The PDK used here is IHP SG13G2 with a modified .lib file: the timing, capacitance and power values were changed, while the .lef, .gds and wire RC files are unchanged. All results below are for the modified .lib, and differ from what the original PDK gives.

## src/rtl/hub75_pkg.sv

```systemverilog
// Shared types and helpers for the HUB75 feed path.
// Holds the fetcher state encoding and the BRAM address packing.
package hub75_pkg;

  localparam int THETA_W = 8;
  localparam int ROW_W   = 6;
  localparam int COL_W   = 6;
  localparam int ADDR_W  = THETA_W + ROW_W + COL_W;

  typedef enum logic [1:0] {
    IDLE    = 2'd0,
    FETCH   = 2'd1,
    PRESENT = 2'd2
  } fetch_state_e;

  function automatic logic [ADDR_W-1:0] pack_addr(
    input logic [THETA_W-1:0] theta,
    input logic [ROW_W-1:0]   row,
    input logic [COL_W-1:0]   col
  );
    return {theta, row, col};
  endfunction

endpackage

```

## src/rtl/hub75_column_fetcher_valid_pipe.sv

```systemverilog
// Delay line that tags BRAM reads so returns land in the right pixel.
// Cleared on reset so in-flight returns are dropped.
module bram_valid_pipe #(
  parameter int DEPTH = 2,
  parameter int W     = 8
) (
  input  logic         clk_in,
  input  logic         rst_in_n,
  input  logic [W-1:0] tag_in,
  output logic [W-1:0] tag_out
);

  logic [DEPTH-1:0][W-1:0] sr;

  // shift tags one stage per cycle
  always_ff @(posedge clk_in or negedge rst_in_n) begin
    if (!rst_in_n) begin
      sr <= '0;
    end else begin
      sr[0] <= tag_in;
      for (int i = 1; i < DEPTH; i++) begin
        sr[i] <= sr[i-1];
      end
    end
  end

  assign tag_out = sr[DEPTH-1];

endmodule

```

## src/rtl/hub75_column_fetcher.sv

```systemverilog
// Reads one scan line pair per address from the slice BRAM and
// offers it to the panel driver; theta swaps only at frame wrap.
module hub75_column_fetcher
  import hub75_pkg::*;
#(
  parameter int NUM_COLS     = 64,
  parameter int NUM_ROWS     = 64,
  parameter int SCAN_RATE    = 32,
  parameter int THETA_RES    = 8,
  parameter int RGB_RES      = 9,
  parameter int BRAM_LATENCY = 2
) (
  input  logic clk_in,
  input  logic rst_in_n,
  input  logic [THETA_RES-1:0] theta_in,
  input  logic theta_valid_in,
  output logic [THETA_RES+$clog2(NUM_ROWS)
                +$clog2(NUM_COLS)-1:0] bram_addr_out,
  output logic bram_en_out,
  input  logic [RGB_RES-1:0] bram_data_in,
  output logic [1:0][NUM_ROWS-1:0][RGB_RES-1:0] column_data,
  output logic [$clog2(SCAN_RATE)-1:0] address_data,
  output logic tvalid,
  input  logic tready,
  output logic frame_done_out,
  output logic slice_drop_out
);

  localparam int RW = $clog2(NUM_ROWS);
  localparam int CW = $clog2(NUM_COLS);
  localparam int SW = $clog2(SCAN_RATE);
  localparam int KW = CW + 1;

  fetch_state_e state_q, state_d;

  logic [THETA_RES-1:0] theta_act;
  logic [THETA_RES-1:0] theta_pend;
  logic                 pend_q;
  logic [SW-1:0]        addr_q;
  logic [KW-1:0]        rd_cnt;
  logic                 issue_done;

  logic          iss_half;
  logic [CW-1:0] iss_col;
  logic [RW-1:0] iss_row;
  logic          ret_vld;
  logic          ret_half;
  logic [CW-1:0] ret_col;
  logic          last_ret;
  logic          accept;
  logic          wrap;

  assign iss_half = rd_cnt[KW-1];
  assign iss_col  = rd_cnt[CW-1:0];
  assign iss_row  = RW'(addr_q)
                  + (iss_half ? RW'(SCAN_RATE) : '0);

  assign bram_en_out   = (state_q == FETCH) && !issue_done;
  assign bram_addr_out = {theta_act, iss_row, iss_col};

  assign tvalid       = (state_q == PRESENT);
  assign address_data = addr_q;
  assign accept       = tvalid && tready;
  assign wrap         = accept
                      && (addr_q == SW'(SCAN_RATE - 1));

  assign last_ret = ret_vld && ret_half
                  && (ret_col == CW'(NUM_COLS - 1));

  bram_valid_pipe #(
    .DEPTH (BRAM_LATENCY),
    .W     (CW + 2)
  ) u_valid_pipe (
    .clk_in   (clk_in),
    .rst_in_n (rst_in_n),
    .tag_in   ({bram_en_out, iss_half, iss_col}),
    .tag_out  ({ret_vld, ret_half, ret_col})
  );

  // state register
  always_ff @(posedge clk_in or negedge rst_in_n) begin
    if (!rst_in_n) state_q <= IDLE;
    else           state_q <= state_d;
  end

  // next state
  always_comb begin
    state_d = state_q;
    unique case (state_q)
      IDLE:    if (theta_valid_in) state_d = FETCH;
      FETCH:   if (last_ret)       state_d = PRESENT;
      PRESENT: if (accept)         state_d = FETCH;
      default:                     state_d = IDLE;
    endcase
  end

  // read issue counter, one read per cycle in FETCH
  always_ff @(posedge clk_in or negedge rst_in_n) begin
    if (!rst_in_n) begin
      rd_cnt     <= '0;
      issue_done <= 1'b0;
    end else if (state_q != FETCH) begin
      rd_cnt     <= '0;
      issue_done <= 1'b0;
    end else if (!issue_done) begin
      rd_cnt <= rd_cnt + 1'b1;
      if (&rd_cnt) issue_done <= 1'b1;
    end
  end

  // capture tagged returns into the staged line pair
  always_ff @(posedge clk_in or negedge rst_in_n) begin
    if (!rst_in_n) begin
      column_data <= '0;
    end else if (state_q == FETCH && ret_vld) begin
      column_data[ret_half][ret_col] <= bram_data_in;
    end
  end

  // scan address advances on each accepted line
  always_ff @(posedge clk_in or negedge rst_in_n) begin
    if (!rst_in_n)   addr_q <= '0;
    else if (wrap)   addr_q <= '0;
    else if (accept) addr_q <= addr_q + 1'b1;
  end

  // active/pending theta and the frame/drop pulses
  always_ff @(posedge clk_in or negedge rst_in_n) begin
    if (!rst_in_n) begin
      theta_act      <= '0;
      theta_pend     <= '0;
      pend_q         <= 1'b0;
      frame_done_out <= 1'b0;
      slice_drop_out <= 1'b0;
    end else begin
      frame_done_out <= 1'b0;
      slice_drop_out <= 1'b0;
      if (state_q == IDLE) begin
        if (theta_valid_in) theta_act <= theta_in;
      end else if (wrap) begin
        frame_done_out <= 1'b1;
        if (theta_valid_in) begin
          theta_act      <= theta_in;
          slice_drop_out <= pend_q;
          pend_q         <= 1'b0;
        end else if (pend_q) begin
          theta_act <= theta_pend;
          pend_q    <= 1'b0;
        end
      end else if (theta_valid_in) begin
        theta_pend     <= theta_in;
        pend_q         <= 1'b1;
        slice_drop_out <= pend_q;
      end
    end
  end

endmodule
```

## config.mk

```make
export PLATFORM = ihp-sg13g2
export DESIGN_NAME = hub75_column_fetcher
export DESIGN_NICKNAME = d
export VERILOG_FILES = /design/src/rtl/hub75_pkg.sv /design/src/rtl/hub75_column_fetcher_valid_pipe.sv /design/src/rtl/hub75_column_fetcher.sv
export SDC_FILE = /design/constraint.sdc
export NUM_CORES = 1
export LEC_CHECK = 0
export BUFFER_PORTS_ARGS = -buffer_cell sg13g2_buf_1
export CAP_MARGIN = 15
export CORE_MARGIN = 20
export CORE_UTILIZATION = 25
export DETAILED_ROUTE_END_ITERATION = 8
export LIB_FILES = /design/modified/sg13g2_stdcell_typ_1p20V_25C.lib
export MAX_ROUTING_LAYER = Metal4
export RECOVER_POWER = 50
export SYNTH_ARGS = -nofsm -noshare
export SYNTH_HDL_FRONTEND = slang
export SYNTH_HIERARCHICAL = 1
export SYNTH_SLANG_ARGS = --single-unit
```

## constraint.sdc

```tcl
create_clock -name clk_in -period 1.7 [get_ports clk_in]
set_input_delay 0.51 -clock clk_in [delete_from_list [all_inputs] [get_ports clk_in]]
set_output_delay 0.51 -clock clk_in [all_outputs]
set_load 0.05 [all_outputs]
```

## ihp-sg13g2_excerpts/config.mk

```make
# Some lines of ihp-sg13g2/config.mk
# The design's config.mk overrides what is set with ?=.
export DONT_USE_CELLS += \
sg13g2_lgcp_1 \
sg13g2_sighold \
sg13g2_slgcp_1 \
sg13g2_dfrbp_2
export MIN_ROUTING_LAYER    ?= Metal2
export MAX_ROUTING_LAYER    ?= Metal5
```

## ihp-sg13g2_excerpts/tech.lef

```lef
# Some lines of ihp-sg13g2/lef/sg13g2_tech.lef
LAYER Metal1
  TYPE ROUTING ;
  DIRECTION HORIZONTAL ;
  PITCH 0.42 ;
  WIDTH 0.16 ;
END Metal1
LAYER Metal2
  TYPE ROUTING ;
  DIRECTION VERTICAL ;
  PITCH 0.48 ;
  WIDTH 0.20 ;
END Metal2
LAYER Metal3
  TYPE ROUTING ;
  DIRECTION HORIZONTAL ;
  PITCH 0.42 ;
  WIDTH 0.20 ;
END Metal3
LAYER Metal4
  TYPE ROUTING ;
  DIRECTION VERTICAL ;
  PITCH 0.48 ;
  WIDTH 0.20 ;
END Metal4
LAYER Metal5
  TYPE ROUTING ;
  DIRECTION HORIZONTAL ;
  PITCH 0.42 ;
  WIDTH 0.20 ;
END Metal5
# Some lines of ihp-sg13g2/lef/sg13g2_stdcell.lef
SITE CoreSite
  CLASS CORE ;
  SIZE 0.48 BY 3.78 ;
END CoreSite
```

## ihp-sg13g2_excerpts/setRC.tcl

```tcl
# Some lines of ihp-sg13g2/setRC.tcl
# Resistance in kohm and capacitance in pF, per um of wire. Final timing uses extracted values instead.
set_layer_rc -layer Metal2 -resistance 2.53519E-03 -capacitance 1.69121E-04
set_layer_rc -layer Metal3 -resistance 1.54329E-03 -capacitance 1.82832E-04
set_layer_rc -layer Metal4 -resistance 6.31424E-04 -capacitance 1.66454E-04
set_layer_rc -layer Metal5 -resistance 6.84051E-04 -capacitance 8.57431E-05
set_wire_rc -signal -resistance 2.07259E-03 -capacitance 1.73072E-04
set_wire_rc -clock -resistance 2.48603E-03 -capacitance 1.44812E-04
```

## ihp-sg13g2_excerpts/modified/cells.lib

```liberty
/* Modified .lib (not the original IHP SG13G2 values) */
/* Excerpt of the modified library that the flow read. Cells: for some kinds of gate, the type with
   the most instances after synthesis of the first run. Some cells of the worst setup path after
   synthesis of the first run are included. Delay tables are given for some arcs of that path, cut
   to the rows and columns near its slews and loads. Of an arc's conditions, only those that set its
   delay on the path are kept. The other tables are samples, cut to their first index points.
   Everything else is left out. */
/* /design/modified/sg13g2_stdcell_typ_1p20V_25C.lib (modified) */
library (sg13g2_stdcell_typ_1p20V_25C) {
  delay_model : table_lookup;
  capacitive_load_unit (1,pf);
  leakage_power_unit : "1pW";
  time_unit : "1ns";
  voltage_unit : "1V";
  input_threshold_pct_fall : 50;
  input_threshold_pct_rise : 50;
  nom_voltage : 1.2;
  output_threshold_pct_fall : 50;
  output_threshold_pct_rise : 50;
  slew_lower_threshold_pct_fall : 20;
  slew_lower_threshold_pct_rise : 20;
  slew_upper_threshold_pct_fall : 80;
  slew_upper_threshold_pct_rise : 80;
  power_lut_template (POWER_7x7ds1) {
    variable_1 : input_transition_time;
    variable_2 : total_output_net_capacitance;
  }
  lu_table_template (TIMING_DELAY_7x7ds1) {
    variable_1 : input_net_transition;
    variable_2 : total_output_net_capacitance;
  }
  power_lut_template (passive_POWER_7x1ds1) {
    variable_1 : input_transition_time;
  }
  cell (sg13g2_a21oi_1) {
    area : 9.072;
    cell_leakage_power : 58.3833;
    pin (Y) {
      direction : "output";
      function : "!((A1*A2)+B1)";
      max_capacitance : 0.3;
      timing () {
        related_pin : "A1";
        timing_sense : negative_unate;
        timing_type : combinational;
        cell_rise (TIMING_DELAY_7x7ds1) {
          index_1 ("0.0186, 0.0966");
          index_2 ("0.001, 0.0234");
          values ( \
            "0.0384664, 0.146536", \
            "0.0595712, 0.173153" \
          );
        }
      }
    }
    pin (A1) {
      direction : "input";
      capacitance : 0.00364684;
      rise_capacitance : 0.00361296;
      fall_capacitance : 0.00368072;
    }
    pin (A2) {
      direction : "input";
      capacitance : 0.00368988;
      rise_capacitance : 0.00374594;
      fall_capacitance : 0.00363382;
    }
    pin (B1) {
      direction : "input";
      capacitance : 0.00348273;
      rise_capacitance : 0.00356805;
      fall_capacitance : 0.00339743;
    }
  }
  cell (sg13g2_and2_1) {
    area : 9.072;
    cell_leakage_power : 60.5484;
    pin (X) {
      direction : "output";
      function : "(A*B)";
      max_capacitance : 0.3;
      timing () {
        related_pin : "A";
        timing_sense : positive_unate;
        timing_type : combinational;
        cell_rise (TIMING_DELAY_7x7ds1) {
          index_1 ("0.0186, 0.0966, 0.174");
          index_2 ("0.001, 0.0234");
          values ( \
            "0.0908276, 0.185062", \
            "0.134927, 0.230496", \
            "0.163867, 0.260567" \
          );
        }
      }
    }
    pin (A) {
      direction : "input";
      capacitance : 0.00345788;
      rise_capacitance : 0.00346034;
      fall_capacitance : 0.00345541;
    }
    pin (B) {
      direction : "input";
      capacitance : 0.00344912;
      rise_capacitance : 0.00352172;
      fall_capacitance : 0.00337653;
    }
  }
  cell (sg13g2_buf_1) {
    area : 7.2576;
    cell_leakage_power : 40.8173;
    pin (X) {
      direction : "output";
      function : "A";
      max_capacitance : 0.3;
      timing () {
        related_pin : "A";
        timing_sense : positive_unate;
        timing_type : combinational;
        cell_rise (TIMING_DELAY_7x7ds1) {
          index_1 ("0.0186, 0.0966, 0.174");
          index_2 ("0.001, 0.0234");
          values ( \
            "0.0412517, 0.0957114", \
            "0.0688687, 0.123859", \
            "0.086144, 0.141747" \
          );
        }
        cell_fall (TIMING_DELAY_7x7ds1) {
          index_1 ("0.0186, 0.0966");
          index_2 ("0.001, 0.0234");
          values ( \
            "0.0437396, 0.0895495", \
            "0.0709495, 0.117973" \
          );
        }
      }
      internal_power () {
        related_pin : "A";
        rise_power (POWER_7x7ds1) {
          index_1 ("0.0186, 0.0966");
          index_2 ("0.001, 0.0234, 0.039");
          values ( \
            "0.00565728, 0.00606318, 0.00605275", \
            "0.00538862, 0.00572132, 0.00579735" \
          );
        }
      }
    }
    pin (A) {
      direction : "input";
      capacitance : 0.00235393;
      rise_capacitance : 0.00238444;
      fall_capacitance : 0.00232341;
    }
  }
  cell (sg13g2_buf_2) {
    area : 9.072;
    pin (X) {
      direction : "output";
      function : "A";
      max_capacitance : 0.6;
      timing () {
        related_pin : "A";
        timing_sense : positive_unate;
        timing_type : combinational;
        cell_fall (TIMING_DELAY_7x7ds1) {
          index_1 ("0.0186, 0.0966");
          index_2 ("0.001, 0.0468, 0.078");
          values ( \
            "0.0506696, 0.101731, 0.130896", \
            "0.0807828, 0.132924, 0.162159" \
          );
        }
      }
    }
    pin (A) {
      direction : "input";
      capacitance : 0.00272403;
      rise_capacitance : 0.00276952;
      fall_capacitance : 0.00267854;
    }
  }
  cell (sg13g2_dfrbpq_1) {
    area : 48.9888;
    cell_leakage_power : 290.994;
    pin (Q) {
      direction : "output";
      function : "IQ";
      max_capacitance : 0.3;
      timing () {
        related_pin : "CLK";
        timing_sense : non_unate;
        timing_type : rising_edge;
        cell_rise (TIMING_DELAY_7x7ds1) {
          index_1 ("0.0186, 0.0966, 0.174");
          index_2 ("0.001, 0.0234");
          values ( \
            "0.132865, 0.188323", \
            "0.164801, 0.220747", \
            "0.186619, 0.242462" \
          );
        }
      }
    }
    pin (CLK) {
      direction : "input";
      capacitance : 0.00290816;
      rise_capacitance : 0.00311782;
      fall_capacitance : 0.00266357;
      internal_power () {
        rise_power (passive_POWER_7x1ds1) {
          index_1 ("0.0186, 0.0966");
          values ( \
            "0.00972118, 0.00938124" \
          );
        }
      }
    }
    pin (D) {
      direction : "input";
      capacitance : 0.0014906;
      rise_capacitance : 0.00148001;
      fall_capacitance : 0.00150121;
    }
    pin (RESET_B) {
      direction : "input";
      capacitance : 0.00534099;
      rise_capacitance : 0.00535142;
      fall_capacitance : 0.0053323;
    }
    ff (IQ,IQN) {
      clear : "RESET_B'";
      clocked_on : "CLK";
      next_state : "D";
    }
  }
  cell (sg13g2_inv_1) {
    area : 5.4432;
    cell_leakage_power : 26.4613;
    pin (Y) {
      direction : "output";
      function : "!(A)";
      max_capacitance : 0.3;
      timing () {
        related_pin : "A";
        timing_sense : negative_unate;
        timing_type : combinational;
        cell_rise (TIMING_DELAY_7x7ds1) {
          index_1 ("0.0186, 0.0966");
          index_2 ("0.001, 0.0234, 0.039");
          values ( \
            "0.0277623, 0.114611, 0.172985", \
            "0.0537751, 0.171962, 0.232662" \
          );
        }
      }
    }
    pin (A) {
      direction : "input";
      capacitance : 0.00364166;
      rise_capacitance : 0.00370738;
      fall_capacitance : 0.00357595;
    }
  }
  cell (sg13g2_mux2_1) {
    area : 18.144;
    cell_leakage_power : 125.633;
    pin (X) {
      direction : "output";
      function : "(!S*A0)+(S*A1)";
      max_capacitance : 0.3;
      timing () {
        related_pin : "S";
        timing_sense : negative_unate;
        timing_type : combinational;
        when : "(A0 * !A1)";
        cell_rise (TIMING_DELAY_7x7ds1) {
          index_1 ("0.0186, 0.0966");
          index_2 ("0.001, 0.0234");
          values ( \
            "0.172187, 0.275358", \
            "0.221806, 0.325131" \
          );
        }
      }
      internal_power () {
        related_pin : "S";
        rise_power (POWER_7x7ds1) {
          index_1 ("0.0186, 0.0966");
          index_2 ("0.001, 0.0234");
          values ( \
            "0.0104383, 0.010876", \
            "0.0103332, 0.0107487" \
          );
        }
      }
    }
    pin (A0) {
      direction : "input";
      capacitance : 0.00286397;
      rise_capacitance : 0.0029077;
      fall_capacitance : 0.00282022;
    }
    pin (A1) {
      direction : "input";
      capacitance : 0.00297115;
      rise_capacitance : 0.00301471;
      fall_capacitance : 0.00292759;
    }
    pin (S) {
      direction : "input";
      capacitance : 0.00520182;
      rise_capacitance : 0.00524949;
      fall_capacitance : 0.00515415;
    }
  }
  cell (sg13g2_nand2_1) {
    area : 7.2576;
    cell_leakage_power : 29.2484;
    pin (Y) {
      direction : "output";
      function : "!(A*B)";
      max_capacitance : 0.3;
    }
    pin (A) {
      direction : "input";
      capacitance : 0.00366513;
      rise_capacitance : 0.0037181;
      fall_capacitance : 0.00361216;
    }
    pin (B) {
      direction : "input";
      capacitance : 0.00378221;
      rise_capacitance : 0.00393196;
      fall_capacitance : 0.00363245;
    }
  }
  cell (sg13g2_nand3b_1) {
    area : 12.7008;
    pin (Y) {
      direction : "output";
      function : "!(!A_N*B*C)";
      max_capacitance : 0.3;
      timing () {
        related_pin : "C";
        timing_sense : negative_unate;
        timing_type : combinational;
        cell_fall (TIMING_DELAY_7x7ds1) {
          index_1 ("0.0186, 0.0966, 0.174");
          index_2 ("0.001, 0.0234");
          values ( \
            "0.05903, 0.192385", \
            "0.0835173, 0.222412", \
            "0.0998914, 0.247967" \
          );
        }
      }
    }
    pin (A_N) {
      direction : "input";
      capacitance : 0.00282265;
      rise_capacitance : 0.0028607;
      fall_capacitance : 0.00278459;
    }
    pin (B) {
      direction : "input";
      capacitance : 0.00377582;
      rise_capacitance : 0.00391006;
      fall_capacitance : 0.00364157;
    }
    pin (C) {
      direction : "input";
      capacitance : 0.0037971;
      rise_capacitance : 0.00395116;
      fall_capacitance : 0.00364303;
    }
  }
  cell (sg13g2_nor2_1) {
    area : 7.2576;
    cell_leakage_power : 31.5109;
    pin (Y) {
      direction : "output";
      function : "!(A+B)";
      max_capacitance : 0.3;
    }
    pin (A) {
      direction : "input";
      capacitance : 0.00389207;
      rise_capacitance : 0.00385559;
      fall_capacitance : 0.00392855;
    }
    pin (B) {
      direction : "input";
      capacitance : 0.0037364;
      rise_capacitance : 0.00383075;
      fall_capacitance : 0.00364204;
    }
  }
  cell (sg13g2_nor3_1) {
    area : 9.072;
    pin (Y) {
      direction : "output";
      function : "!(A+B+C)";
      max_capacitance : 0.3;
      timing () {
        related_pin : "B";
        timing_sense : negative_unate;
        timing_type : combinational;
        cell_rise (TIMING_DELAY_7x7ds1) {
          index_1 ("0.0186, 0.0966");
          index_2 ("0.001, 0.0234");
          values ( \
            "0.0699022, 0.264762", \
            "0.0945532, 0.292916" \
          );
        }
      }
    }
    pin (A) {
      direction : "input";
      capacitance : 0.00385405;
      rise_capacitance : 0.00380177;
      fall_capacitance : 0.00390633;
    }
    pin (B) {
      direction : "input";
      capacitance : 0.00386849;
      rise_capacitance : 0.00385619;
      fall_capacitance : 0.00388081;
    }
    pin (C) {
      direction : "input";
      capacitance : 0.00371041;
      rise_capacitance : 0.00380951;
      fall_capacitance : 0.00361132;
    }
  }
  cell (sg13g2_o21ai_1) {
    area : 9.072;
    cell_leakage_power : 67.1192;
    pin (Y) {
      direction : "output";
      function : "!((A1+A2)*B1)";
      max_capacitance : 0.3;
      timing () {
        related_pin : "A1";
        timing_sense : negative_unate;
        timing_type : combinational;
        cell_fall (TIMING_DELAY_7x7ds1) {
          index_1 ("0.174, 0.3294");
          index_2 ("0.001, 0.0234");
          values ( \
            "0.083594, 0.191857", \
            "0.103667, 0.236731" \
          );
        }
      }
    }
    pin (A1) {
      direction : "input";
      capacitance : 0.0043493;
      rise_capacitance : 0.00446879;
      fall_capacitance : 0.00422981;
    }
    pin (A2) {
      direction : "input";
      capacitance : 0.00430937;
      rise_capacitance : 0.00455053;
      fall_capacitance : 0.00406822;
    }
    pin (B1) {
      direction : "input";
      capacitance : 0.00414042;
      rise_capacitance : 0.00425651;
      fall_capacitance : 0.00402434;
    }
  }
  cell (sg13g2_or3_1) {
    area : 12.7008;
    cell_leakage_power : 84.1269;
    pin (X) {
      direction : "output";
      function : "(A+B+C)";
      max_capacitance : 0.3;
      timing () {
        related_pin : "A";
        timing_sense : positive_unate;
        timing_type : combinational;
        cell_rise (TIMING_DELAY_7x7ds1) {
          index_1 ("0.0186, 0.0966");
          index_2 ("0.001, 0.0234");
          values ( \
            "0.0800499, 0.163924", \
            "0.130748, 0.215111" \
          );
        }
      }
    }
    pin (A) {
      direction : "input";
      capacitance : 0.00249046;
      rise_capacitance : 0.00250062;
      fall_capacitance : 0.00248031;
    }
    pin (B) {
      direction : "input";
      capacitance : 0.00242652;
      rise_capacitance : 0.0024618;
      fall_capacitance : 0.00239124;
    }
    pin (C) {
      direction : "input";
      capacitance : 0.00230696;
      rise_capacitance : 0.00239941;
      fall_capacitance : 0.00221451;
    }
  }
  cell (sg13g2_xnor2_1) {
    area : 14.5152;
    cell_leakage_power : 103.227;
    pin (Y) {
      direction : "output";
      function : "!(A^B)";
      max_capacitance : 0.3;
      timing () {
        related_pin : "A";
        timing_sense : non_unate;
        timing_type : combinational;
        cell_rise (TIMING_DELAY_7x7ds1) {
          index_1 ("0.0186, 0.0966");
          index_2 ("0.001, 0.0234");
          values ( \
            "0.0582038, 0.199464", \
            "0.0876734, 0.233884" \
          );
        }
      }
    }
    pin (A) {
      direction : "input";
      capacitance : 0.0069148;
      rise_capacitance : 0.00695563;
      fall_capacitance : 0.00687398;
    }
    pin (B) {
      direction : "input";
      capacitance : 0.00625862;
      rise_capacitance : 0.00628482;
      fall_capacitance : 0.00623242;
    }
  }
}
```

# results with the modified .lib
**After elaboration in Yosys (flattened, before gate mapping)**

Index checks and enable logic that the tools add are counted.

- Add/sub/neg operators: 3
- Multipliers: 0
- Divide/modulo/power cells: 0
- Magnitude comparators: 4
- Equality and inequality tests: 10
- Shift operators: 0
- Multiplexer cells: 28
- Bitwise gates (word level): 2
- Reductions and logical operators: 18

Operators by type and width:

| kind | count |
|---|---|
| bitwise mux 1152 bit | 1 |
| demux 576 bit (select 1 bit) | 1 |
| 2-to-1 mux 576 bit | 1 |
| demux 9 bit (select 6 bit) | 1 |
| 2-to-1 mux 8 bit | 5 |
| 2-to-1 mux 7 bit | 2 |
| 2-to-1 mux 5 bit | 2 |
| 2-to-1 mux 1 bit | 9 |
| 2-to-1 mux 9 bit | 1 |
| AND reduction 3 bit | 3 |
| logical AND 1 bit | 8 |
| adder 7 x 1 -> 7 bit, second input constant | 1 |
| less-than comparator 6 x 7 -> 1 bit, second input constant | 1 |
| AND reduction 7 bit | 1 |
| adder 5 x 6 -> 6 bit | 1 |
| == test 6 bit, second input constant | 1 |
| >= comparator 6 x 1 -> 1 bit, second input constant | 1 |
| 2-to-1 mux 2 bit | 3 |
| 2-to-1 mux 6 bit | 1 |
| inequality test 2 x 1 -> 1 bit, second input constant | 3 |
| case mux 2 bit (3 select lines) | 1 |
| nonzero test 2 bit | 3 |
| adder 5 x 1 -> 5 bit, second input constant | 1 |
| == test 5 bit, second input constant | 1 |
| 10 further kinds | 12 |

- Register bits after elaboration: 1202
- Latch bits: 0
- Bits in writable memories: 0
- Bits in read-only memories: 0
- Input port bits: 21
- Output and inout bits: 1181
- Logic and storage cells: 204
- Memories kept: 0

**Longest topological paths before layout**

Gate-level depths: netlist of the first run.

- Depth after elaboration: 7
- Mapped depth: 9
- Gate-level depth less buffers: 4

**By module**

The synthesis of the first run kept the hierarchy.

Modules (own cells, without submodules):

| module | times used | cells each | area each (µm²) | sequential area each (µm²) |
|---|---|---|---|---|
| hub75_column_fetcher | 1 | 2928 | 84542.0 | 58100.7 |
| bram_valid_pipe | 1 | 24 | 841.9 | 783.8 |

**Worst setup path after synthesis of the first run**

Ideal clock, no wire load.

- Path kind: input to register
- Start: input port tready
- End: register theta_act[0]
- Setup time: 0.107 ns
- Arrival: 1.346 ns
- Data required time: 1.593 ns
- Slack: 0.247 ns
- Stages: 7
- Buffers on the path: 3
- Cell sequence: buf_1 nand3b_1 buf_1 nor3_1 o21ai_1 buf_2 mux2_1

- Longest elaborated chain between the ends: 4
- Elaborated cells on any way between the ends: 5
- Classes of those cells: eq/ne: 1; reduce/logical: 4

RTL lines:

| item | line | source |
|---|---|---|
| start, declared | hub75_column_fetcher.sv:24 | `input logic tready,` |
| logical AND 1 bit * | hub75_column_fetcher.sv:63 | `assign accept = tvalid && tready;` |
| logical AND 1 bit * | hub75_column_fetcher.sv:65 | `&& (addr_q == SW'(SCAN_RATE - 1));` |
| inequality test 3 bit (no source line) or nonzero test 2 bit (tied branches) | - |  |
| AND reduction 3 bit (no source line) * | - |  |
| end signal, assigned | hub75_column_fetcher.sv:139 | `if (theta_valid_in) theta_act <= theta_in;` |
| end signal, assigned | hub75_column_fetcher.sv:143 | `theta_act <= theta_in;` |
| end signal, assigned | hub75_column_fetcher.sv:147 | `theta_act <= theta_pend;` |
| end, declared | hub75_column_fetcher.sv:36 | `logic [THETA_RES-1:0] theta_act;` |

Mark *: on every way between the ends. The rest lies on a longest branch, timed or not.
A chain may end at the register's enable or synchronous reset.

**Final worst setup path of the first run**

- Start: register state_q[1]
- End: register u_valid_pipe/sr[7] (netlist name)

- Longest elaborated chain between the ends: 2

RTL lines:

| item | line | source |
|---|---|---|
| start, declared | hub75_column_fetcher.sv:34 | `fetch_state_e state_q, state_d;` |
| start signal, assigned | hub75_column_fetcher.sv:83 | `else state_q <= state_d;` |
| == test 2 x 1 -> 1 bit | hub75_column_fetcher.sv:58 | `assign bram_en_out = (state_q == FETCH) && !issue_done;` |
| logical AND 1 bit | hub75_column_fetcher.sv:58 |  |
| end signal, assigned by index | hub75_column_fetcher_valid_pipe.sv:22 | `sr[i] <= sr[i-1];` |
| end, declared | hub75_column_fetcher_valid_pipe.sv:13 | `logic [DEPTH-1:0][W-1:0] sr;` |

No other way between the ends.

**Use of the excerpt's cells after synthesis of the first run**

Cells by type:

| library cell | count | total area (µm²) |
|---|---|---|
| dfrbpq_1 | 1202 | 58884.5 |
| mux2_1 | 1176 | 21337.3 |
| buf_1 | 183 | 1328.1 |
| buf_2 | 121 | 1097.7 |
| nor2_1 | 87 | 631.4 |
| nand2_1 | 40 | 290.3 |
| nor3_1 | 12 | 108.9 |
| or3_1 | 11 | 139.7 |
| xnor2_1 | 9 | 130.6 |
| o21ai_1 | 6 | 54.4 |
| nand3b_1 | 5 | 63.5 |
| inv_1 | 5 | 27.2 |
| a21oi_1 | 3 | 27.2 |
| and2_1 | 3 | 27.2 |
| types not in the excerpt (14) | 89 | 1235.6 |
| total | 2952 | 85383.8 |

**Slew, load and delay along the worst setup path after synthesis of the first run**

Ideal clock, no wire load.

- Path kind: input to register
- Arrival at the input port: 0.5100 ns

Arcs:

| library cell | pins | edges | slew at the input (ns) | fanout | load (pF) | cell delay (ns) |
|---|---|---|---|---|---|---|
| buf_1 | A->X | rise->rise | 0.0000 | 5 | 0.0185 | 0.0772 |
| nand3b_1 | C->Y | rise->fall | 0.0698 | 1 | 0.0023 | 0.0832 |
| buf_1 | A->X | fall->fall | 0.0494 | 3 | 0.0140 | 0.0814 |
| nor3_1 | B->Y | fall->rise | 0.0440 | 4 | 0.0134 | 0.1862 |
| o21ai_1 | A1->Y | rise->fall | 0.2063 | 1 | 0.0027 | 0.0963 |
| buf_2 | A->X | fall->fall | 0.0540 | 8 | 0.0412 | 0.1096 |
| mux2_1 | S->X | fall->rise | 0.0617 | 1 | 0.0015 | 0.2018 |

- Arrival: 1.3457 ns
- Data required time: 1.5930 ns
- Slack: 0.2474 ns

# results with the modified .lib
==> summary.md, run 1 <==
Worst setup path
• **critical path start-end classification** reg -> reg
• **endpoint class of the critical path** flop
• **critical path fanouts, max** 8
• **CP Data Required Time** 1.96 ns
• **kind of launch point of the worst setup path** flop
• **Worst Path Arrival** 1.88 ns

Timing
• **worst setup slack after layout** 0.0819 ns
• **Setup-failing EPs final** 0
• **number of hold violations in the final report** 0
• **final clock skew** 0.0167 ns
• **slew at the pin closest to its max-slew limit** 0.438 ns
• **pins over their fanout limit** 2
• **final cycle utilization of the critical path** 0.952
• **final worst path period need** 1.62 ns
• **Fmax** 618 MHz
• **Pins Over Slew Limit** 0
• **setup repair after global routing missed its margin** true
• **total negative slack for setup checks** 0 ns
• **relative max-transition margin** 0.825

Synthesis
• **proportion of synthesized chip area in sequential cells** 0.690
• **distinct cell type count after synthesis** 28
• **biggest area contributors in the synthesized netlist** dfrbpq_1 69%, mux2_1 25%, buf_1 1.6%
• **most repeated cell in the gate-level netlist after synthesis** dfrbpq_1
• **synthesized net count** 2973
• **Avg Synthesized Cell Area** 28.9 sq um
• **Seq cells post-synth** 1202
• **leading register cell type out of synthesis** dfrbpq_1
• **cell count after synthesis** 2952
• **combined area of all synthesized cells** 85400 sq um
• **YS warnings** 4
• **most numerous cell types in the synthesized netlist** 1202 x dfrbpq_1, 1176 x mux2_1, 183 x buf_1
• **biggest area consumer among synthesized cells** dfrbpq_1
• **area share of the leading cell type in the synthesized netlist** 0.690

Pwr
• **Overall Power** 80800 uW
• **worst vdd rail ir drop** 9.53 mV
• **Pwr per Cell Area** 753 nW/um^2
• **leakage power of the design** 6.78 uW

Cells and area
• **area growth from synthesis to layout** 25.7%
• **utilization after layout** 0.318
• **post-layout instance area** 107000 sq um
• **layout net count** 4791
• **fraction of final layout cells sized beyond drive strength 1** 0.0958

Run
• **maximum capacitance violations** 0

Drt
• **WL/cell** 55.1 um
• **count of vias placed by the detailed router** 30400
• **number of optimization iterations in the first detailed-route pass** 5
• **Detail Route Metal3 WL** 134 mm
• **routed length on Metal4** 3.81 mm
• **ratio of routed vias to standard cells** 6.36
• **Detail Route Antenna Nets** 0
• **count of unresolved DRC violations after routing** 0
• **Routed Wire Length** 264 mm
• **1st-iter DRT viols** 1680
• **wire length on Metal2** 126 mm

Outcome
• **violations in the final reports** fanout limit
• **outcome** finished, violations left

Floorplan
• **total die area** 390000 sq um
• **io pins** 1202
• **tap cell count** 0
• **die span in x** 624 um
• **Die Height** 624 um
• **core outline area** 338000 sq um
• **Site Rows** 153
• **starting density of the core** 0.253

Global route
• **global-route congestion overflow total** 0
• **largest net degree at the start of global routing** 17
• **number of global-route vias before repair** 33700
• **number of antenna violations at the first check in global routing** 7
• **global-route wire length before repair** 351 mm
• **total routing usage reported by global routing** 0.116

Clock tree
• **buffers from clock root to sink, at most** 4
• **total CTS buffers** 201
• **clock tree from TritonCTS** built
• **cell at the root of the clock tree** buf_16
• **H-tree Lvls** 5
• **clock transition at the registers of the reported paths** 0.02 ns
• **Hold-fix buffers, CTS** 0
• **sinks on the clock net** 1202
• **Skew-Pair Late Insertion Delay** 0.36 ns

Placed design
• **total placed instance area** 97600 sq um
• **post-detail-place hpwl** 213 mm
• **# port buffers** 1201
• **Setup WS pre-CTS** -0.283 ns
• **routability-driven placement congestion ratio** 0.781

Worst hold path
• **type of the most critical hold path** reg -> reg

-- report_power, final --
group / internal, uW / switching, uW
logic: 3840 / 10100
registers: 37800 / 1850
clock network: 17900 / 9340
total: 59500 / 21300
-- worst paths after layout --
path | depth (start not counted) | to | slack (ns) | start
hold reg to reg | 0 | u_valid_pipe/tag_out[1]$_DFF_PN0_ | 0.16 | u_valid_pipe/sr[1]$_DFF_PN0_
setup / recovery | 23 | u_valid_pipe/sr[7]$_DFF_PN0_ | 0.08 | state_q[1]$_DFFE_PN0P_
setup reg to reg | 23 | u_valid_pipe/sr[7]$_DFF_PN0_ | 0.08 | state_q[1]$_DFFE_PN0P_
hold / removal | 0 | u_valid_pipe/tag_out[1]$_DFF_PN0_ | 0.16 | u_valid_pipe/sr[1]$_DFF_PN0_
max in group asynchronous | 6 | column_data[596]$_DFFE_PN0P_ | 0.15 | rst_in_n
min in group asynchronous | 3 | column_data[953]$_DFFE_PN0P_ | 0.68 | rst_in_n
-- stage by stage --
step / instances / hold WS [ns]
3_5_place_dp: 4534 / 0.156
3_3_place_gp: 4534 / 0.159
5_1_grt: 4787 / 0.163
2_1_floorplan: 2952 / 0.156
4_1_cts: 4774 / 0.161
6_report: 4788 / 0.162
-- flip-flops by register name, indices dropped and copies added (netlist names), 2 cells and up --
name,count
rd_cnt,7
state_q,2
theta_act,8
theta_pend,8
address_data,5
column_data,1152
u_valid_pipe/tag_out,8
u_valid_pipe/sr,8
-- critical path: stages, from the launching register on --
cell and delay, ns:
dfrbpq_2 0.16, nand2b_2 0.12, buf_8 0.08, buf_8 0.07, nor2_2 0.07, buf_1 0.07, buf_1 0.05, buf_1 0.05
buf_2 0.06, buf_1 0.05, buf_2 0.05, buf_2 0.05, buf_1 0.05, buf_1 0.05, buf_1 0.05, buf_1 0.05
buf_1 0.05, buf_1 0.05, buf_1 0.05, buf_1 0.06, buf_1 0.06, buf_2 0.06, buf_2 0.05, buf_1 0.05
-- final cells by class --
| class | instances | area [sq um] |
|---|---|---|
| diodes | 5 | 27.2 |
| fillers | 20900 | 231000 |
| repair buffers | 1943 | 15300 |
| multi-input cells | 1417 | 23500 |
| clock inverters | 2 | 14.5 |
| clock buffers | 214 | 9560 |
| flip-flops and latches | 1202 | 58900 |
| inverters | 5 | 27.2 |
-- cell families (layout without fill, tap and decap cells) --
| logic type | after synthesis | after routing | share of synthesized area |
|---|---|---|---|
| flip-flops | 1202 | 1202 | 0.690 |
| multiplexers | 1176 | 1176 | 0.250 |
| buffers and inverters | 333 | 2164 | 0.0352 |
| AND/OR/NAND/NOR | 221 | 221 | 0.0224 |
| XOR/XNOR | 11 | 11 | 0.00187 |
| AO/OA/AOI/OAI | 9 | 9 | 0.000956 |
| other | 0 | 5 | 0 |
-- routing by layer --
layer / vias up / share of wire / global-route usage
Metal2: 15200 / 0.48 / 0.183
Metal3: 359 / 0.51 / 0.155
Metal4: 0 / 0.014 / 0.00187
Metal5: - / 0 / -
Metal1: 14800 / - / -
-- cells in the final DEF, fill, tap and decap left out --
cell type / instances
nor2b_2: 1
nor2b_1: 8
nor4_2: 3
a21oi_1: 3
nand4_1: 4
mux2_1: 1176
or2_1: 5
nand2_2: 8
nand2b_2: 1
xnor2_1: 9
buf_1: 1720
or3_1: 10
nor4_1: 4
and2_1: 3
buf_2: 156
xor2_1: 2
buf_4: 28
nand2b_1: 13
inv_2: 2
and3_1: 1
nand3b_1: 5
dfrbpq_2: 1
o21ai_1: 6
buf_8: 43
buf_16: 210
nor3_1: 12
and3_2: 1
antennanp: 5
nor2_1: 84
or3_2: 1
nand2_1: 46
dfrbpq_1: 1201
nor2_2: 3
nand3_1: 8
inv_1: 5
-- what timing repair did --
action                     CTS  global route
gates resized for setup     15            22
setup buffers               24            12
hold endpoints to repair     0             0
setup endpoints to repair   91           203
pin swaps                    2             5
Power figures use the tool's default switching activity.
==> inputs of run 2 (changes only) <==
BUFFER_PORTS_ARGS = -buffer_cell sg13g2_buf_4   (was -buffer_cell sg13g2_buf_1)
# results with the modified .lib
==> summary.md, run 2 (same netlist as run 1, synthesis figures left out) <==
Outcome
• **outcome** finished, violations left
• **violations in the final reports** fanout limit

Cells and area
• **commonest cells after routing, fill and taps aside** 1227 x buf_4, 1200 x dfrbpq_1, 1176 x mux2_1
• **register with the most flip-flops** column_data
• **fraction of final layout cells sized beyond drive strength 1** 0.352, +0.256
• **leading cell type in the layout, fill and taps excluded** buf_4
• **area growth from synthesis to layout** 35.7%
• **utilization after layout** 0.343, +0.0253
• **number of inserted filler cells in the final layout** 20200, -2.9%
• **max reg flops** 1152, unchanged
• **layout net count** 4769, -0.46%
• **Ant. Diodes** 0, -5

Drt
• **ratio of routed vias to standard cells** 6.31, -0.72%
• **WL/cell** 57.2 um, +3.8%
• **Routed Wire Length** 272 mm, +3.2%
• **number of optimization iterations in the first detailed-route pass** 4, -1
• **count of vias placed by the detailed router** 30000, -1.3%
• **Detail Route Antenna Nets** 0, unchanged
• **1st-iter DRT viols** 1431, -15%
• **count of unresolved DRC violations after routing** 0, unchanged

Clock tree
• **clock transition at the registers of the reported paths** 0.02 ns, about the same
• **sinks on the clock net** 1202, unchanged
• **Skew-Pair Late Insertion Delay** 0.36 ns, about the same
• **H-tree Lvls** 5, unchanged
• **clock tree from TritonCTS** built
• **cell at the root of the clock tree** buf_16
• **total CTS buffers** 200, -0.50%
• **buffers from clock root to sink, at most** 4, unchanged

Worst setup path
• **Slowest cell on crit path** mux2_1
• **Worst Path Arrival** 1.85 ns, -0.03 ns
• **series of cell instances along the critical path** nor2b_1 -> buf_1 -> nand4_1 -> buf_1 -> nor2_1 -> buf_2 -> mux2_1
• **largest incremental delay on the critical path** 0.28 ns, +0.12 ns
• **endpoint class of the critical path** flop
• **worst r2r dst** column_data[99]$_DFFE_PN0P_
• **kind of launch point of the worst setup path** flop
• **critical path fanouts, max** 8, unchanged
• **minimum setup slack among reg-to-reg paths** 0.1 ns, about the same
• **r2r worst-path depth** 7, -70%
• **number of buffers and inverters on the critical path** 3, -86%
• **critical path start-end classification** reg -> reg
• **crit path launch** state_q[0]$_DFFE_PN0P_
• **dominant delay contributor by cell family on the critical path** simple AND/OR/NAND/NOR gates
• **CP Data Required Time** 1.95 ns, about the same
• **most prevalent standard cell on the critical path** buf_1
• **launching point of the worst reg2reg path** state_q[0]$_DFFE_PN0P_

Timing
• **worst setup slack after layout** 0.0959 ns, +0.0140 ns
• **Setup-failing EPs final** 0, unchanged
• **relative max-transition margin** 0.813, -0.0126
• **number of hold violations in the final report** 0, unchanged
• **final cycle utilization of the critical path** 0.944, -0.00825
• **final clock skew** 0.0164 ns, -0.000267 ns
• **setup repair after global routing missed its margin** true
• **slew at the pin closest to its max-slew limit** 0.470 ns, +0.0315 ns
• **Pins Over Slew Limit** 0, unchanged
• **pins over their fanout limit** 1, -1
• **Fmax** 623 MHz, +0.87%
• **final worst path period need** 1.60 ns, -0.0140 ns
• **Min Hold Slack** 0.157 ns, -0.00467 ns

Placed design
• **# port buffers** 1201, unchanged
• **post-detail-place hpwl** 220 mm, +3.0%
• **Setup WS pre-CTS** -0.243 ns, +0.0395 ns
• **routability-driven placement congestion ratio** 0.775, -0.76%

Worst hold path
• **type of the most critical hold path** reg -> reg
• **launch instance of the worst min-delay path** u_valid_pipe/sr[4]$_DFF_PN0_
• **capture endpoint of the worst hold path** u_valid_pipe/tag_out[4]$_DFF_PN0_
• **Hold Path Depth** 0, unchanged

Global route
• **global-route congestion overflow total** 0, unchanged
• **number of global-route vias before repair** 33800, +0.19%
• **number of antenna violations at the first check in global routing** 4, -3
• **global-route wire length before repair** 360 mm, +2.5%
• **total routing usage reported by global routing** 0.120, +0.00371
• **largest net degree at the start of global routing** 17, unchanged

Floorplan
• **io pins** 1202, unchanged
• **die span in x** 624 um, unchanged
• **core outline area** 338000 sq um, unchanged
• **tap cell count** 0, unchanged
• **Site Rows** 153, unchanged
• **Die Height** 624 um, unchanged
• **starting density of the core** 0.253, unchanged
• **total die area** 390000 sq um, unchanged

Pwr
• **Pwr per Cell Area** 719 nW/um^2, -4.6%
• **Overall Power** 83300 uW, +3.0%
• **leakage power of the design** 6.65 uW, -1.9%
• **worst vdd rail ir drop** 24.4 mV, +160%

Run
• **maximum capacitance violations** 0, unchanged

-- run 2: cell types whose count changed in the layout (fill, tap and decap cells not counted), sizes merged --
cell | previous run | this run
antennanp | 5 | 0
buf | 2157 | 2133
inv | 7 | 6
-- run 2: where the power goes --
group	switching (uW)	internal [uW]
logic	10300	6080
clock network	9380	17800
registers	1940	37800
total	21600	61600
-- run 2: per-stage QoR --
step	instance area (sq um)	TNS [ns]	std cells
detailed placement	106000	-12.32	4536
CTS	116000	-0.0516	4751
global placement	106000	-9.84	4536
finish	116000	0	4758
global route	116000	-0.594	4758
floorplan	85400	0	2952
-- run 2: repair_timing --
item / CTS / global route
pin swaps: 1 / 7
hold buffers: 0 / 0
setup endpoints to repair: 162 / 426
cloned: 0 / 0
endpoints found under the hold margin: 0 / 0
setup buffers: 3 / 7
gates resized for setup: 24 / 42
-- run 2: worst max path at each step --
stage / end / cells after the start
after floorplan: theta_act[0]$_DFFE_PN0P_ / 7
after global placement: column_data[880]$_DFFE_PN0P_ / 6
after detailed placement: column_data[878]$_DFFE_PN0P_ / 6
after CTS: bram_en_out / 5
after global routing: bram_en_out / 5
final: column_data[99]$_DFFE_PN0P_ / 7
-- run 2: final cells by class --
type	count	area [sq um]	share of cell area
clock inverter	1	7.26	0.0000627
timing repair buffer	1922	23800	0.205
multi-input combinational	1417	23600	0.204
sequential	1202	58900	0.508
inverter	5	27.2	0.000235
clock buffer	211	9510	0.0821
-- run 2: worst register-to-register path, stage delays in order (launching register included) --
cell,delay (ns)
dfrbpq_2,0.17
nor2b_1,0.22
buf_1,0.12
nand4_1,0.22
buf_1,0.15
nor2_1,0.15
buf_2,0.18
mux2_1,0.28
-- run 2: metal layers --
metal,wire [um],share of wire,global-route usage,up-vias
Metal2,131000,0.48,0.189,14900
Metal5,0,0,-,-
Metal1,-,-,-,14800
Metal3,138000,0.51,0.159,312
Metal4,3550,0.013,0.00209,0
==> inputs of run 3 (changes only) <==
SYNTH_HIERARCHICAL = not set   (was 1)
# results with the modified .lib
==> summary.md, run 3 <==
Timing
• **number of hold violations in the final report** 0, unchanged
• **pins over their fanout limit** 2, +1
• **final cycle utilization of the critical path** 0.958, +0.0140
• **slew at the pin closest to its max-slew limit** 0.335 ns, -0.135 ns
• **final worst path period need** 1.63 ns, +0.0238 ns
• **relative max-transition margin** 0.866, +0.0537
• **total negative slack for setup checks** 0 ns, unchanged
• **Fmax** 614 MHz, -1.5%
• **final clock skew** 0.0136 ns, -0.00276 ns
• **setup repair after global routing missed its margin** true
• **Pins Over Slew Limit** 0, unchanged
• **Setup-failing EPs final** 0, unchanged

Placed design
• **routability-driven placement congestion ratio** 0.785, +1.3%
• **placed cell count** 4560, +0.53%
• **post-detail-place hpwl** 223 mm, +1.5%
• **# port buffers** 1201, unchanged

Synthesis
• **cell count after synthesis** 2960, +0.27%
• **biggest area contributors in the synthesized netlist** dfrbpq_1 69%, mux2_1 25%, buf_1 1.4%
• **biggest area consumer among synthesized cells** dfrbpq_1
• **most repeated cell in the gate-level netlist after synthesis** dfrbpq_1
• **synthesized net count** 2981, +0.27%
• **most numerous cell types in the synthesized netlist** 1202 x dfrbpq_1, 1176 x mux2_1, 164 x buf_1
• **distinct cell type count after synthesis** 26, -7.1%
• **combined area of all synthesized cells** 85400 sq um, about the same
• **YS warnings** 1, -3
• **proportion of synthesized chip area in sequential cells** 0.690, about the same
• **Seq cells post-synth** 1202, unchanged
• **area share of the leading cell type in the synthesized netlist** 0.690, about the same
• **Avg Synthesized Cell Area** 28.8 sq um, -0.31%
• **leading register cell type out of synthesis** dfrbpq_1

Cells and area
• **Final Instance Count excl. Fillers** 4785, +0.57%
• **leading cell type in the layout, fill and taps excluded** dfrbpq_1
• **fraction of final layout cells sized beyond drive strength 1** 0.239, -0.113
• **number of inserted filler cells in the final layout** 20600, +1.6%
• **area growth from synthesis to layout** 31.6%
• **layout net count** 4794, +0.52%
• **register with the most flip-flops** column_data
• **max reg flops** 1152, unchanged
• **commonest cells after routing, fill and taps aside** 1201 x dfrbpq_1, 1176 x mux2_1, 1030 x buf_1

Global route
• **global-route wire length before repair** 364 mm, +1.1%
• **number of global-route vias before repair** 33700, -0.20%
• **global-route congestion overflow total** 0, unchanged
• **largest net degree at the start of global routing** 17, unchanged
• **total routing usage reported by global routing** 0.121, +0.00135
• **number of antenna violations at the first check in global routing** 2, -2

Clock tree
• **total CTS buffers** 201, +0.50%
• **H-tree Lvls** 5, unchanged
• **cell at the root of the clock tree** buf_16
• **clock tree from TritonCTS** built
• **Hold-fix buffers, CTS** 0, unchanged
• **Skew-Pair Late Insertion Delay** 0.36 ns, about the same
• **buffers from clock root to sink, at most** 4, unchanged
• **sinks on the clock net** 1202, unchanged
• **clock transition at the registers of the reported paths** 0.02 ns, about the same

Floorplan
• **tap cell count** 0, unchanged
• **die span in x** 624 um, about the same
• **core outline area** 338000 sq um, about the same
• **total die area** 390000 sq um, about the same
• **Site Rows** 153, unchanged
• **io pins** 1202, unchanged
• **starting density of the core** 0.253, about the same
• **Die Height** 624 um, about the same

Pwr
• **part of the power in combinational logic** 0.192, -0.005
• **worst vdd rail ir drop** 9.03 mV, -63%
• **Overall Power** 82700 uW, -0.73%
• **internal power** 61000 uW, -1.1%
• **Pwr per Cell Area** 736 nW/um^2, +2.4%
• **switching portion of total power** 0.262, +0.00272
• **register share of total power** 0.479, +0.002
• **leakage power of the design** 6.69 uW, +0.57%
• **clock power share** 0.329, +0.003
• **net switching component of the power** 21700 uW, +0.31%

Worst setup path
• **CP Data Required Time** 1.96 ns, about the same
• **kind of launch point of the worst setup path** flop
• **endpoint class of the critical path** flop
• **critical path start-end classification** reg -> reg
• **critical path fanouts, max** 8, unchanged
• **Worst Path Arrival** 1.89 ns, +0.04 ns

Drt
• **count of vias placed by the detailed router** 30300, +1.0%
• **ratio of routed vias to standard cells** 6.34, +0.48%
• **number of optimization iterations in the first detailed-route pass** 4, unchanged
• **WL/cell** 57.6 um, +0.64%
• **Detail Route Antenna Nets** 0, unchanged
• **Routed Wire Length** 275 mm, +1.2%
• **count of unresolved DRC violations after routing** 0, unchanged
• **1st-iter DRT viols** 1414, -1.2%

Run
• **maximum capacitance violations** 0, unchanged

Worst hold path
• **type of the most critical hold path** reg -> reg

Outcome
• **violations in the final reports** fanout limit
• **outcome** finished, violations left

-- run 3: cell families after synthesis --
logic type | share of synthesized area
flops | 0.690
xor+xnor | 0.00187
mux | 0.250
buf+inv | 0.0344
compound gates | 0.000638
simple gates | 0.0232
-- run 3: power groups by stage --
stage	Sequential [uW]	Clock (uW)	Combinational (uW)
final	39600	27200	15900
after global routing	39900	28300	16600
after CTS	39700	27200	16800
after detailed placement	39800	0	16800
after global placement	39800	0	16700
after floorplan	44800	0	3490
-- run 3: metal layers --
| layer | wire length, um | global-route usage | vias up |
|---|---|---|---|
| Metal1 | - | - | 14800 |
| Metal2 | 132000 | 0.189 | 15200 |
| Metal3 | 141000 | 0.164 | 285 |
| Metal4 | 2480 | 0.000641 | 0 |
| Metal5 | 0 | - | - |
-- run 3: what timing repair did --
action	in CTS	in global routing
setup buffers	0	10
setup endpoints to repair	14	325
pin swaps	0	5
resized for setup	6	39
-- run 3: path summary, 6_finish.rpt --
| check | cells after the start | start | endpoint | slack [ns] |
|---|---|---|---|---|
| min | 0 | u_valid_pipe.sr[2]$_DFF_PN0_ | u_valid_pipe.tag_out[2]$_DFF_PN0_ | 0.16 |
| max reg2reg | 6 | u_valid_pipe.tag_out[7]$_DFF_PN0_ | column_data[703]$_DFFE_PN0P_ | 0.07 |
| min reg2reg | 0 | u_valid_pipe.sr[2]$_DFF_PN0_ | u_valid_pipe.tag_out[2]$_DFF_PN0_ | 0.16 |
| max | 6 | u_valid_pipe.tag_out[7]$_DFF_PN0_ | column_data[703]$_DFFE_PN0P_ | 0.07 |
| max in group asynchronous | 6 | rst_in_n | column_data[1113]$_DFFE_PN0P_ | 0.13 |
| min in group asynchronous | 2 | rst_in_n | column_data[739]$_DFFE_PN0P_ | 0.69 |
-- run 3: final cells by class --
type / instances / area, sq um / area share
Multi-Input combinational cell: 1424 / 23600 / 0.210
Inverter: 6 / 32.7 / 0.000291
Antenna cell: 1 / 5.44 / 0.0000484
Clock inverter: 4 / 32.7 / 0.000291
Clock buffer: 210 / 9500 / 0.0846
Timing Repair Buffer: 1938 / 20300 / 0.181
Sequential cell: 1202 / 58900 / 0.524
-- run 3: worst max-delay path, stage by stage, from the launching register on --
cell	delay, ns
dfrbpq_1	0.18
nand2_1	0.25
nor4_1	0.20
buf_1	0.24
nand2b_1	0.19
buf_1	0.20
mux2_1	0.26
-- run 3: through the flow --
| step | area, sq um | utilization | worst slack [ns] | hold WS (ns) |
|---|---|---|---|---|
| after floorplan | 85400 | - | 0.336 | 0.156 |
| after global placement | 107000 | 0.316 | -0.0617 | 0.157 |
| after detailed placement | 107000 | 0.316 | -0.0429 | 0.156 |
| after CTS | 116000 | 0.344 | -0.0272 | 0.161 |
| after global routing | 112000 | 0.333 | -0.0889 | 0.165 |
| final | 112000 | 0.333 | 0.0721 | 0.161 |
